`config.mk`:
```
export PLATFORM = asap7
export DESIGN_NAME = cache_refill_controller
export DESIGN_NICKNAME = d
export VERILOG_FILES = /design/src/rtl/cache_refill_controller.sv
export SDC_FILE = /design/constraint.sdc
export NUM_CORES = 1
export LEC_CHECK = 0
export ABC_AREA = 1
export BUFFER_PORTS_ARGS = -buffer_cell BUFx2_ASAP7_75t_R
export CORE_MARGIN = 2
export CORE_UTILIZATION = 52
export CORNER = TC
export DETAILED_ROUTE_END_ITERATION = 12
export HOLD_SLACK_MARGIN = 2.0
export PLACE_DENSITY = 0.82
export SLEW_MARGIN = 0
export SYNTH_ARGS = -nofsm -noshare
export SYNTH_HDL_FRONTEND = slang
export SYNTH_SLANG_ARGS = --single-unit
```
`constraint.sdc`:
```
# times in ps, capacitances in fF
create_clock -name clk -period 300 [get_ports clk]
set_clock_uncertainty 5 [all_clocks]
set_input_delay 15 -clock clk [delete_from_list [all_inputs] [get_ports clk]]
set_output_delay 15 -clock clk [all_outputs]
set_load 0.5 [all_outputs]
```
`src/rtl/cache_refill_controller.sv`:
```
// Request sequencer in front of a direct-mapped cache: issues core requests,
// refills missing lines block by block from backing memory, then replays.
module cache_refill_controller #(
    parameter int BLOCK_SIZE             = 4,
    parameter int NUM_OF_BLOCKS_PER_LINE = 2,
    parameter int ADDRESS_SIZE           = 16
) (
    input  logic                                     clk,
    input  logic                                     rst_n,

    input  logic                                     cpu_read,
    input  logic                                     cpu_write,
    input  logic [ADDRESS_SIZE-1:0]                  cpu_address,
    input  logic [BLOCK_SIZE-1:0]                    cpu_data_i,
    output logic [BLOCK_SIZE-1:0]                    cpu_data_o,
    output logic                                     cpu_ready,
    output logic                                     cpu_error,
    output logic                                     busy,

    output logic                                     cache_read,
    output logic                                     cache_write,
    output logic                                     cache_write_line,
    output logic [ADDRESS_SIZE-1:0]                  cache_address,
    output logic [BLOCK_SIZE-1:0]                    cache_data_i,
    output logic [NUM_OF_BLOCKS_PER_LINE*BLOCK_SIZE-1:0] cache_line_i,
    input  logic [BLOCK_SIZE-1:0]                    cache_data_o,
    input  logic                                     cache_hit,
    input  logic                                     cache_miss,

    output logic                                     mem_req_valid,
    input  logic                                     mem_req_ready,
    output logic [ADDRESS_SIZE-1:0]                  mem_req_address,
    input  logic                                     mem_rsp_valid,
    input  logic [BLOCK_SIZE-1:0]                    mem_rsp_data
);

    localparam int OFFSET_LEN = $clog2(NUM_OF_BLOCKS_PER_LINE);
    localparam int LINE_W     = NUM_OF_BLOCKS_PER_LINE * BLOCK_SIZE;
    localparam int BASE_W     = ADDRESS_SIZE - OFFSET_LEN;
    localparam logic [OFFSET_LEN-1:0] LAST_BLK = OFFSET_LEN'(NUM_OF_BLOCKS_PER_LINE - 1);

    localparam logic [2:0] S_IDLE      = 3'd0;
    localparam logic [2:0] S_ISSUE     = 3'd1;
    localparam logic [2:0] S_WAIT      = 3'd2;
    localparam logic [2:0] S_RESP      = 3'd3;
    localparam logic [2:0] S_FETCH_REQ = 3'd4;
    localparam logic [2:0] S_FETCH_RSP = 3'd5;
    localparam logic [2:0] S_FILL      = 3'd6;
    localparam logic [2:0] S_DONE      = 3'd7;

    logic [2:0]              r_state;
    logic                    r_is_write;
    logic [ADDRESS_SIZE-1:0] r_addr;
    logic [BLOCK_SIZE-1:0]   r_wdata;
    logic [BLOCK_SIZE-1:0]   r_rdata;
    logic [OFFSET_LEN-1:0]   r_cnt;
    logic                    r_replay;
    logic                    r_error;
    logic [LINE_W-1:0]       r_line;

    logic [BASE_W-1:0]       w_base;
    logic                    w_issue;
    logic                    w_fill;
    logic                    w_fetch;

    assign w_base  = r_addr[ADDRESS_SIZE-1:OFFSET_LEN];
    assign w_issue = (r_state == S_ISSUE);
    assign w_fill  = (r_state == S_FILL);
    assign w_fetch = (r_state == S_FETCH_REQ);

    always_ff @(posedge clk or negedge rst_n) begin
        if (!rst_n) begin
            r_state    <= S_IDLE;
            r_is_write <= 1'b0;
            r_addr     <= '0;
            r_wdata    <= '0;
            r_rdata    <= '0;
            r_cnt      <= '0;
            r_replay   <= 1'b0;
            r_error    <= 1'b0;
            r_line     <= '0;
        end else begin
            case (r_state)
                S_IDLE: begin
                    if (cpu_read || cpu_write) begin
                        // A simultaneous read and write is treated as a read.
                        r_is_write <= ~cpu_read;
                        r_addr     <= cpu_address;
                        r_wdata    <= cpu_data_i;
                        r_error    <= 1'b0;
                        r_state    <= S_ISSUE;
                    end
                end
                S_ISSUE: r_state <= S_WAIT;
                S_WAIT:  r_state <= S_RESP;
                S_RESP: begin
                    if (cache_hit) begin
                        if (!r_is_write) begin
                            r_rdata <= cache_data_o;
                        end
                        r_error <= 1'b0;
                        r_state <= S_DONE;
                    end else if (cache_miss) begin
                        // A miss on the replay means the fill did not take; report it.
                        if (r_replay) begin
                            r_error <= 1'b1;
                            r_state <= S_DONE;
                        end else begin
                            r_cnt   <= '0;
                            r_state <= S_FETCH_REQ;
                        end
                    end
                end
                S_FETCH_REQ: begin
                    if (mem_req_ready) begin
                        r_state <= S_FETCH_RSP;
                    end
                end
                S_FETCH_RSP: begin
                    if (mem_rsp_valid) begin
                        for (int k = 0; k < NUM_OF_BLOCKS_PER_LINE; k++) begin
                            if (r_cnt == OFFSET_LEN'(k)) begin
                                r_line[k*BLOCK_SIZE +: BLOCK_SIZE] <= mem_rsp_data;
                            end
                        end
                        if (r_cnt == LAST_BLK) begin
                            r_state <= S_FILL;
                        end else begin
                            r_cnt   <= r_cnt + OFFSET_LEN'(1);
                            r_state <= S_FETCH_REQ;
                        end
                    end
                end
                S_FILL: begin
                    r_replay <= 1'b1;
                    r_state  <= S_ISSUE;
                end
                S_DONE: begin
                    r_replay <= 1'b0;
                    r_state  <= S_IDLE;
                end
                default: r_state <= S_IDLE;
            endcase
        end
    end

    // Outputs decode straight from state so reset forces them low at once.
    assign busy             = (r_state != S_IDLE);
    assign cpu_ready        = (r_state == S_DONE);
    assign cpu_error        = (r_state == S_DONE) && r_error;
    assign cpu_data_o       = r_rdata;

    assign cache_read       = w_issue && !r_is_write;
    assign cache_write      = w_issue && r_is_write;
    assign cache_write_line = w_fill;
    assign cache_address    = w_issue ? r_addr :
                              w_fill  ? {w_base, {OFFSET_LEN{1'b0}}} : '0;
    assign cache_data_i     = (w_issue && r_is_write) ? r_wdata : '0;
    assign cache_line_i     = w_fill ? r_line : '0;

    assign mem_req_valid    = w_fetch;
    assign mem_req_address  = w_fetch ? {w_base, r_cnt} : '0;

endmodule

```
# After elaboration in Yosys (flattened, before gate mapping)

Index checks and enable logic that the tools add are counted.

Bits of input ports: 36
Logic and storage cells: 71
Output and inout bits: 55
Flip-flop bits (word level): 39

Add/subtract/negate cells: 1
Bitwise operators: 3
Multiplexer cells: 25
Reduce and logical (&&, ||, !) cells: 17
Eq/ne operators: 15

Operator list:

| operator              | number |
|---|---|
| $mux W16              | 3 |
| $pmux W3 S8           | 1 |
| $mux W3               | 5 |
| $eq A3 B3 Y1 const B  | 4 |
| $ne A2 B2 Y1 const B  | 6 |
| $mux W1               | 9 |
| $reduce_and A3 Y1     | 3 |
| $mux W8               | 1 |
| $reduce_and A4 Y1     | 2 |
| $eq A3 B2 Y1 const B  | 2 |
| $ne A3 B3 Y1 const B  | 2 |
| $pmux W1 S2           | 3 |
| $reduce_bool A2 Y1    | 3 |
| $reduce_and A5 Y1     | 1 |
| $mux W2               | 2 |
| $mux W4               | 1 |
| $eq A3 B1 Y1 const B  | 1 |
| $logic_and A1 B1 Y1   | 3 |
| $logic_not A3 Y1      | 1 |
| $not A1 Y1            | 3 |
| $reduce_bool A3 Y1    | 1 |
| $reduce_and A2 Y1     | 1 |
| $add A1 B1 Y1 const B | 1 |
| $logic_not A1 Y1      | 1 |
| $logic_or A1 B1 Y1    | 1 |

# Depth between registers and ports, before layout

Gate-level depths: netlist (run 1).

Word-level depth: 4
Depth in mapped cells: 8
Depth with buffers taken out: 7

# Least setup slack after synthesis (run 1)

No wires, ideal clock.

Path type: reg-to-reg
From: register r_state[2]
To: register r_line[0]
Data required time: 267.4 ps
Setup time: 27.6 ps
Arrival: 222.6 ps
Setup slack: 44.7 ps
Cell stages (with the launch flop): 7
Cells stage by stage: DFFASRHQNx1 -> BUFx4f -> NOR3x1 -> AND3x1 -> BUFx3 -> NAND2x1 -> OAI21x1

Cells in the longest elaborated chain, start to end: 2

Ends and longest elaborated chain:

| what                               | line | text |
|---|---|---|
| start: declaration                 | 51   | `logic [2:0] r_state;` |
| start signal: assignment           | 73   | `r_state <= S_IDLE;` |
| start signal: assignment           | 91   | `r_state <= S_ISSUE;` |
| start signal: assignment           | 94   | `S_ISSUE: r_state <= S_WAIT;` |
| $eq A3 B3 Y1                       | 83   | `case (r_state)` |
| $reduce_and A3 Y1 (no source line) | -    |  |
| end signal: indexed assignment     | 123  | `r_line[k*BLOCK_SIZE +: BLOCK_SIZE] <= mem_rsp_data;` |
| end: declaration                   | 59   | `logic [LINE_W-1:0] r_line;` |

No other way between the ends.
A chain may end at the register's enable or synchronous reset.

# Final worst setup path (run 1)

From: register r_state[1]
To: output port cache_address[6]

Cells in the longest elaborated chain, start to end: 3

Ends and longest elaborated chain:

| what             | line | text |
|---|---|---|
| $eq A3 B3 Y1     | 68   | `assign w_fill = (r_state == S_FILL);` |
| $mux W16         | 157  | `w_fill ? {w_base, {OFFSET_LEN{1'b0}}} : '0;` |
| $mux W16 *       | 156  | `assign cache_address = w_issue ? r_addr :` |
| end: declaration | 23   | `output logic [ADDRESS_SIZE-1:0] cache_address,` |

Every way passes the cells marked *; elsewhere a longest branch is shown, timed or not.

==> qor.yml, run 1 <==
outcome:
  status: "complete, but fails checks"
  violations: "negative setup slack"
cells_and_area:
  final_common_cell: "BUFx2"
  n_antenna_cell: 0
  fin_util_pct: 80.85
  fillers: 308
  drive_gt1_share_pct: 49.46
  mostFrequentLayoutCells: "150 x BUFx2, 51 x NOR2x1, 39 x DFFASRHQNx1, 39 x TIEHIx1, 38 x NAND2x1"
  nets: 496
  area_growth_syn_to_layout_pct: 46.79
route:
  initialDrtViolationCount: 99
  viasPerCell: 5.757
  drtAntennaViolNets: 0
  vias: 2988
  drt_wl_total_um: 929
  wl_per_cell_um: 1.790
  drc: 0
  dr.pass1.iters: 4
yosys:
  synth_ff_type: "DFFASRHQNx1"
  async_flop_share_pct: 100.0
  yosysWarnings: 1
  synth_area_um2: 34.93
  postSynthCellCount: 250
  yosys.area.top_type: "DFFASRHQNx1"
  synth.avg_cell_area_um2: 0.1397
  synth-seq-area-share_pct: 42.32
  synth_top_area_share_pct: 42.32
  ys_seq_elements: 39
  synthDistinctLibCells: 29
  synthTopCellsByArea: "DFFASRHQNx1 42%, NOR2x1 14%, NAND2x1 9.8%"
clocking:
  htreeDepth: 2
  clkSlewWorstSetupHoldPaths_ps: 35
  insertion_delay_ps: 53
  cts_buffer_depth: 2
  cts_tree: "built"
  clock-sinks: 39
  cts_buffers: 5
  root_buffer: "BUFx2"
placed_design:
  port-buffer-count: 90
  dp_hpwl_um: 668.3
  place.gp.congestion: 0.5524
global_routing:
  grt_max_degree: 27
  grt_pass1_vias: 2925
  grt_pass1_wl_um: 1452
  globalRoute.totalOverflow: 0
  grt_usage_pct: 7.478
critical_path:
  critPathCapture: "cache_address[6]"
  worstPathMaxFanout: 6
  endpoint_kind: "primary output"
  critPathArrivalTime_ps: 281
  crit_type: "register to primary output"
  r2r_end: "cpu_data_o[1]"
  r2r_slack_ps: 8
  rr_worst_depth: 7
  required_ps: 280
  r2r_start: "r_state[0]"
  crit_start: "r_state[1]"
  start_kind: "register"
timing:
  clock.fmax_ghz: 3.319
  finalCritPeriodShare_pct: 100.4
  hold_viol: 0
  drv_slew: 0
  fin_crit_ps: 301.3
  finalWorstSetupSlack_ps: -1.335
  hold_slack_ps: 6.788
  worstMarginPinSlew_ps: 118.2
  relSlewSlack_pct: 63.07
  setup_viol_count_final: 5
  rsz0062_at_grt: "true"
floorplan:
  io_pins: 91
  rows: 29
  die_h_um: 12.20
  start_util_pct: 55.08
  dieArea_um2: 148.7
  coreArea_um2: 63.42
  die_x_um: 12.20
job:
  drv_cap: 0
pwr:
  p_total_w: 0.001016
  peakVddDrop_mv: 5.022
  p_per_area_nw_per_um2: 19800
  p_leak_nw: 40.17
min_path:
  hold_class: "input port to register"
-- Yosys cell counts, types with 4 or more instances --
| cell | instances |
|---|---|
| AO21x2 | 6 |
| AOI21x1 | 4 |
| INVx1 | 21 |
| DFFASRHQNx1 | 39 |
| OA21x2 | 15 |
| NAND2x1 | 39 |
| NOR2x2 | 5 |
| OAI21x1 | 15 |
| BUFx6f | 5 |
| NOR2x1 | 54 |
| AND3x1 | 16 |
-- repair_timing --
action	in CTS	in global routing
resized for setup	7	17
setup buffers	14	2
endpoints found under the setup margin	42	38
cloned	0	0
hold buffers	65	1
hold endpoints to repair	76	1
pin swaps	2	2
-- metrics by stage --
stage / cell area, µm² / instances / setup WS [ps] / TNS, ps
2_1_floorplan: 36.60 / 288 / 44.75 / 0
3_5_place_dp: 43.58 / 429 / -2.179 / -2.179
4_1_cts: 50.71 / 516 / 0.2598 / 0
5_1_grt: 51.28 / 519 / -11.10 / -136.0
6_report: 51.28 / 519 / -1.335 / -3.633
3_3_place_gp: 43.58 / 429 / 2.799 / 0
-- final cells by class --
class                   instances  area [µm²]  share of cell area, %
flip-flops and latches         39       14.78                  28.83
inverters                      25       1.298                  2.531
clock buffers                   8      0.7144                  1.393
tie cells                      39       1.706                  3.327
repair buffers                177       13.69                  26.70
well taps                      58       1.691                  3.298
multi-input cells             173       17.39                  33.92
-- worst max-delay path, cell delays in order (launching register included) --
cell         delay, ps
DFFASRHQNx1         70
BUFx3               28
BUFx6f              19
NOR2x2              11
AND2x4              25
NOR2x2              16
BUFx6f              25
NOR2x1              13
BUFx3               18
-- per-layer routing --
layer	wire, µm	vias to the layer above	GRT usage, %
M7	0	-	0
M6	0	0	0
M5	29	0	1.881
M4	141	39	4.912
M3	459	216	15.30
M2	298	1573	14.40
M1	-	1160	-
-- flip-flops by register name, indices dropped and copies added, names as in the netlist --
signal / cells
r_is_write: 1
r_wdata: 4
r_cnt: 1
r_error: 1
r_line: 8
r_state: 3
cpu_data_o: 4
r_addr: 16
r_replay: 1
-- logic make-up after synthesis --
group                  Yosys count  synth area share [%]
other                            1                0.1252
buffers and inverters           37                 8.431
AO/OA/AOI/OAI                   43                 13.40
AND/OR/NAND/NOR                130                 35.73
flip-flops                      39                 42.32
-- report_power, final --
| group | internal (W) | leakage [nW] | switching, W |
|---|---|---|---|
| Clock | 0.0000374 | 0.784 | 0.0000483 |
| Sequential | 0.000259 | 7.09 | 0.0000689 |
| Combinational | 0.000295 | 32.3 | 0.000307 |
| Total | 0.000592 | 40.2 | 0.000424 |
-- how the worst min path moves through the flow --
stage / slack (ps) / startpoint / depth (start not counted) / end
final: 7 / cpu_address[8] / 4 / r_addr[8]
after global routing: 4 / cpu_address[12] / 4 / r_addr[12]
after CTS: 3 / cache_hit / 5 / r_error
after detailed placement: 35 / cache_data_o[0] / 3 / cpu_data_o[0]
after global placement: 35 / cache_data_o[0] / 3 / cpu_data_o[0]
after floorplan: -11 / rst_n / 0 / cpu_data_o[0]
Power figures use the tool's default switching activity.
==> run 2: changes to the inputs <==
==> constraint.sdc (replaced) <==
# times in ps, capacitances in fF
create_clock -name clk -period 300 [get_ports clk]
set_clock_uncertainty 5 [all_clocks]
set_input_delay 60 -clock clk [delete_from_list [all_inputs] [get_ports clk]]
set_output_delay 60 -clock clk [all_outputs]
set_load 0.5 [all_outputs]
==> qor.yml, run 2 (synthesized netlist as in run 1, its figures left out) <==
placed_design:
  placed_cell_area_um2: 44.51  # +2.1%
  dp.cells: 439  # +2.3%
  dp_hpwl_um: 662.6  # -0.85%
  place.gp.congestion: 0.5625  # +1.8%
  pre_cts_slack_ps: 12.83  # +15.01 ps
  port-buffer-count: 90  # unchanged
pwr:
  p_leak_nw: 43.55  # +8.4%
  p_per_area_nw_per_um2: 21940  # +11%
  clkPwrFrac_pct: 8.1  # -0.3 points
  peakVddDrop_mv: 5.729  # +14%
  p_seq_share_pct: 30.6  # -1.7 points
  comb_power_share_pct: 61.3  # +2.0 points
  p_total_w: 0.001102  # +8.5%
  p_sw_w: 0.0004553  # +7.4%
  swShare_pct: 41.33  # -0.41 points
  internal-power_w: 0.0006463  # +9.2%
critical_path:
  critPathArrivalTime_ps: 268  # -13 ps
  endpoint_kind: "primary output"
  required_ps: 235  # -45 ps
  crit_cells: 7  # -1
  slowest_delay_ps: 87  # +18 ps
  r2r_start: "r_state[2]"
  worstPathMaxFanout: 4  # -2
  rr_worst_depth: 8  # +1
  r2r_slack_ps: 3  # -6 ps
  cpMaxStageDelayCell: "DFFASRHQNx1"
  critical_path.top_delay_family: "flip-flops"
  crit_type: "register to primary output"
  path_buf_inv: 4  # unchanged
  critPathCapture: "cache_line_i[0]"
  start_kind: "register"
  r2r_end: "r_addr[11]"
  crit_start: "r_state[2]"
  path_cells: "NOR2x2 -> AND2x4 -> BUFx6f -> INVx6 -> BUFx6f -> NOR2x1 -> BUFx3"
  cpMostUsedCell: "BUFx6f"
clocking:
  root_buffer: "BUFx2"
  clock-sinks: 39  # unchanged
  cts_buffer_depth: 2  # unchanged
  insertion_delay_ps: 55  # +2 ps
  htreeDepth: 2  # unchanged
  cts_tree: "built"
  ctsHoldBuffers: 0  # -100%
  cts_buffers: 5  # unchanged
  clkSlewWorstSetupHoldPaths_ps: 39  # +4 ps
cells_and_area:
  drive_gt1_share_pct: 47.71  # -1.7 points
  mostFrequentLayoutCells: "71 x BUFx3, 50 x BUFx2, 39 x NOR2x1, 39 x DFFASRHQNx1, 39 x TIEHIx1"
  area_growth_syn_to_layout_pct: 43.74
  fin_area_um2: 50.21  # -2.1%
  largestRegisters: "r_addr (16), r_line (8)"
  n_antenna_cell: 0  # unchanged
  multiInputGateArea_um2: 18.20  # +4.6%
  largest_reg_flops: 16  # unchanged
  final_common_cell: "BUFx3"
  fin_cells: 473  # -8.9%
  nets: 450  # -9.3%
  fin_util_pct: 79.17  # -1.7 points
  top_register: "r_addr"
  regArea_um2: 14.78  # unchanged
  fillers: 301  # -2.3%
route:
  drc: 0  # unchanged
  vias: 2762  # -7.6%
  initialDrtViolationCount: 50  # -49%
  wl_per_cell_um: 1.822  # +1.8%
  drtAntennaViolNets: 0  # unchanged
  viasPerCell: 5.839  # +1.4%
  dr.pass1.iters: 4  # unchanged
  drt_wl_total_um: 862  # -7.2%
timing:
  setup_viol_count_final: 48  # +43
  drv_slew: 0  # unchanged
  rsz0062_at_grt: "true"
  relSlewSlack_pct: 47.13  # -16 points
  clock.fmax_ghz: 3.000  # -9.6%
  worstMarginPinSlew_ps: 169.2  # +50.99 ps
  finalWorstSetupSlack_ps: -33.34  # -32.00 ps
  hold_viol: 0  # unchanged
  fin_crit_ps: 333.3  # +32.00 ps
  finalCritPeriodShare_pct: 111.1  # +11 points
global_routing:
  grt_pass1_vias: 2571  # -12%
  globalRoute.totalOverflow: 0  # unchanged
  grt_pass1_wl_um: 1312  # -9.6%
  grt_max_degree: 40  # +48%
  grt_usage_pct: 6.842  # -0.64 points
floorplan:
  dieArea_um2: 148.7  # unchanged
  start_util_pct: 55.08  # unchanged
  io_pins: 91  # unchanged
  coreArea_um2: 63.42  # unchanged
  die_x_um: 12.20  # unchanged
  rows: 29  # unchanged
  die_h_um: 12.20  # unchanged
job:
  drv_cap: 0  # unchanged
outcome:
  status: "complete, but fails checks"
  violations: "negative setup slack"
min_path:
  hold_class: "input port to register"
## run 2: cell types whose count changed in the layout (fill, tap and decap cells not counted), moves of 3 or more
cell / delta
NOR2x2: +12
BUFx3: +43
INVx4: +3
BUFx6f: +9
BUFx2: -100
NOR2x1: -12
## run 2: power by group through the flow
stage                     registers [W]  clock network, W  logic, W
after CTS                      0.000331         0.0000890  0.000619
after detailed placement       0.000338                 0  0.000529
final                          0.000337         0.0000889  0.000675
after global routing           0.000342         0.0000944  0.000708
after global placement         0.000337                 0  0.000522
after floorplan                0.000326                 0  0.000401
## run 2: final cells by class
class	count	share of cell area, %
inverters	25	2.700
clock inverters	2	0.3484
repair inverters	1	0.1742
tie cells	39	3.397
well taps	58	3.368
multi-input cells	173	36.24
repair buffers	130	23.20
clock buffers	6	1.132
flip-flops and latches	39	29.44
## run 2: through the flow
stage / setup TNS (ps) / hold slack, ps
final: -1037 / 12.31
after global routing: -1568 / 8.246
after CTS: -1263 / 12.02
after detailed placement: 0 / 52.91
after global placement: 0 / 52.26
after floorplan: 0 / 33.84
## run 2: how the worst min path moves through the flow
| stage | startpoint | endpoint | depth (start not counted) |
|---|---|---|---|
| after floorplan | rst_n | cpu_data_o[0] | 0 |
| after global placement | cpu_data_o[1] | cpu_data_o[1] | 1 |
| after detailed placement | cpu_data_o[1] | cpu_data_o[1] | 1 |
| after CTS | cache_data_o[3] | cpu_data_o[3] | 3 |
| after global routing | cpu_address[7] | r_addr[7] | 2 |
| final | cache_data_o[3] | cpu_data_o[3] | 3 |
## run 2: worst reg2reg max path, stage by stage, from the launching register on
cell and delay (ps):
DFFASRHQNx1 89, BUFx3 33, BUFx6f 22, NAND3x2 23, BUFx3 25, INVx6 11, NAND2x2 16, BUFx6f 28
OA21x2 32
## run 2: repair_timing
action,in CTS,in global routing
endpoints found under the setup margin,47,62
setup buffers,16,11
pin swaps,1,4
gates cloned,1,0
gates resized for setup,64,31
## run 2: routing by layer
metal	track usage (%)	wire (µm)	up-vias
M1	-	-	1068
M2	13.40	285	1456
M3	13.17	406	197
M4	4.594	128	41
M5	2.480	41	0
M6	0	0	0
M7	0	0	-
==> run 3: changes to the inputs <==
--- a/config.mk
+++ b/config.mk
@@ -8,11 +8,11 @@
 export ABC_AREA = 1
 export BUFFER_PORTS_ARGS = -buffer_cell BUFx2_ASAP7_75t_R
 export CORE_MARGIN = 2
-export CORE_UTILIZATION = 52
+export CORE_UTILIZATION = 56
 export CORNER = TC
 export DETAILED_ROUTE_END_ITERATION = 12
 export HOLD_SLACK_MARGIN = 2.0
-export PLACE_DENSITY = 0.82
+export PLACE_DENSITY = 0.87
 export SLEW_MARGIN = 0
 export SYNTH_ARGS = -nofsm -noshare
 export SYNTH_HDL_FRONTEND = slang
==> constraint.sdc (replaced) <==
# times in ps, capacitances in fF
create_clock -name clk -period 433 [get_ports clk]
set_clock_uncertainty 5 [all_clocks]
set_input_delay 86.6 -clock clk [delete_from_list [all_inputs] [get_ports clk]]
set_output_delay 86.6 -clock clk [all_outputs]
set_load 0.5 [all_outputs]
==> qor.yml, run 3 (synthesized netlist as in run 1, its figures left out) <==
floorplan:
  die_h_um: 11.90  # -2.4%
  rows: 28  # -3.4%
  die_x_um: 11.90  # -2.4%
  dieArea_um2: 141.6  # -4.8%
  io_pins: 91  # unchanged
  start_util_pct: 59.02  # +3.9 points
  coreArea_um2: 59.19  # -6.7%
global_routing:
  grt_pass1_vias: 2439  # -5.1%
  grt_usage_pct: 7.115  # +0.27 points
  globalRoute.totalOverflow: 0  # unchanged
  grt_max_degree: 40  # unchanged
  grt_pass1_wl_um: 1260  # -4.0%
clocking:
  clock-sinks: 39  # unchanged
  clkSlewWorstSetupHoldPaths_ps: 39  # about the same
  cts_buffer_depth: 2  # unchanged
  root_buffer: "BUFx2"
  cts_buffers: 5  # unchanged
  cts.repair.resized: 0  # -100%
  htreeDepth: 2  # unchanged
  cts_tree: "built"
  insertion_delay_ps: 54  # about the same
cells_and_area:
  largestRegisters: "r_addr (16), r_line (8)"
  fillers: 351  # +17%
  drive_gt1_share_pct: 37.20  # -11 points
  mostFrequentLayoutCells: "96 x BUFx2, 54 x NOR2x1, 39 x NAND2x1, 39 x DFFASRHQNx1, 39 x TIEHIx1"
  nets: 414  # -8.0%
  regArea_um2: 14.78  # unchanged
  final_common_cell: "BUFx2"
  multiInputGateArea_um2: 17.16  # -5.7%
  top_register: "r_addr"
  n_antenna_cell: 0  # unchanged
  largest_reg_flops: 16  # unchanged
  area_growth_syn_to_layout_pct: 26.25
timing:
  finalCritPeriodShare_pct: 96.57
  relSlewSlack_pct: 46.40  # -0.73 points
  clock.fmax_ghz: 2.392
  hold_viol: 0  # unchanged
  setup_viol_count_final: 0  # -100%
  fin_setup_tns_ps: 0  # +1037 ps
  worstMarginPinSlew_ps: 171.5  # +2.340 ps
  drv_slew: 0  # unchanged
  fin_crit_ps: 418.1
  rsz0062_at_grt: "false"
critical_path:
  worstPathMaxFanout: 16  # +12
  endpoint_kind: "primary output"
  start_kind: "register"
  rr_worst_depth: 5  # -3
  crit_type: "register to primary output"
  required_ps: 341  # +106 ps
  r2r_slack_ps: 120  # +118 ps
  critPathArrivalTime_ps: 327  # +58 ps
route:
  drt_wl_total_um: 807  # -6.4%
  dr_wl_m3_um: 373  # -8.1%
  wl_per_cell_um: 1.855  # +1.8%
  initialDrtViolationCount: 110  # +120%
  drc: 0  # unchanged
  vias: 2589  # -6.3%
  viasPerCell: 5.952  # +1.9%
  drtAntennaViolNets: 0  # unchanged
  dr.pass1.iters: 4  # unchanged
  wl_m2_um: 263  # -7.7%
  wl_m4_um: 123  # -3.9%
min_path:
  hold_class: "input port to register"
  holdPathStages: 2  # -1
pwr:
  p_leak_nw: 31.63  # -27%
  comb_power_share_pct: 55.0  # -6.3 points
  p_total_w: 0.0006262  # -43%
  swShare_pct: 43.62  # +2.3 points
  internal-power_w: 0.0003531  # -45%
  p_per_area_nw_per_um2: 14200  # -35%
  p_seq_share_pct: 36.7  # +6.1 points
  clkPwrFrac_pct: 8.3  # +0.2 points
  p_sw_w: 0.0002731  # -40%
  peakVddDrop_mv: 2.736  # -52%
placed_design:
  port-buffer-count: 90  # unchanged
  place.gp.congestion: 0.5514  # -2.0%
  dp_hpwl_um: 667.4  # +0.72%
job:
  drv_cap: 0  # unchanged
outcome:
  status: "completed"
==> run 3: power groups by stage <==
stage / Sequential, W / Combinational, W / Clock, W
finish: 0.000230 / 0.000345 / 0.0000519
global route: 0.000233 / 0.000365 / 0.0000553
CTS: 0.000232 / 0.000343 / 0.0000521
detailed placement: 0.000235 / 0.000342 / 0
global placement: 0.000234 / 0.000336 / 0
floorplan: 0.000226 / 0.000278 / 0
==> run 3: stage by stage <==
| step | util [%] | setup slack [ps] | instance area (µm²) | hold WS, ps | instances |
|---|---|---|---|---|---|
| finish | 74.51 | 14.87 | 44.10 | 40.86 | 435 |
| global route | 74.51 | 0.4328 | 44.10 | 37.26 | 435 |
| detailed placement | 73.23 | 70.21 | 43.35 | 52.97 | 425 |
| CTS | 74.21 | 3.467 | 43.93 | 40.58 | 433 |
| floorplan | - | 116.6 | 36.60 | 49.55 | 288 |
| global placement | 73.23 | 79.61 | 43.35 | 52.18 | 425 |
==> run 3: critical path: stages (launching register included) <==
cell	delay, ps
DFFASRHQNx1	78
BUFx3	39
NAND2x1	20
NOR2x1	28
INVx2	57
NOR2x1	22
BUFx2	24
==> run 3: cell type report <==
class	count	share of cell area, %
multi-input combinational	173	38.91
inverter	25	2.810
tie	39	3.868
tap	56	3.702
sequential	39	33.52
timing repair buffer	95	15.87
clock inverter	2	0.3306
clock buffer	6	0.9917
==> run 3: per-layer routing <==
metal  vias to the layer above  track usage (%)  part of all wire (%)
M7                           -                0                     0
M6                           0                0                     0
M5                           0            2.863                   5.8
M3                         196            13.75                    46
M4                          54            4.453                    15
M1                         996                -                     -
M2                        1343            13.94                    33
==> run 3: timing repair <==
item / in CTS / in global routing
setup buffers: 0 / 2
hold buffers: 0 / 0
endpoints found under the setup margin: 0 / 23
==> run 3: final timing paths <==
path	from	to
min in group asynchronous	rst_n	r_line[6]
max in group asynchronous	rst_n	r_is_write
hold reg to reg	cpu_data_o[0]	cpu_data_o[0]
setup / recovery	r_state[0]	mem_req_address[7]
setup reg to reg	r_state[0]	r_addr[11]
hold / removal	cpu_address[3]	r_addr[3]
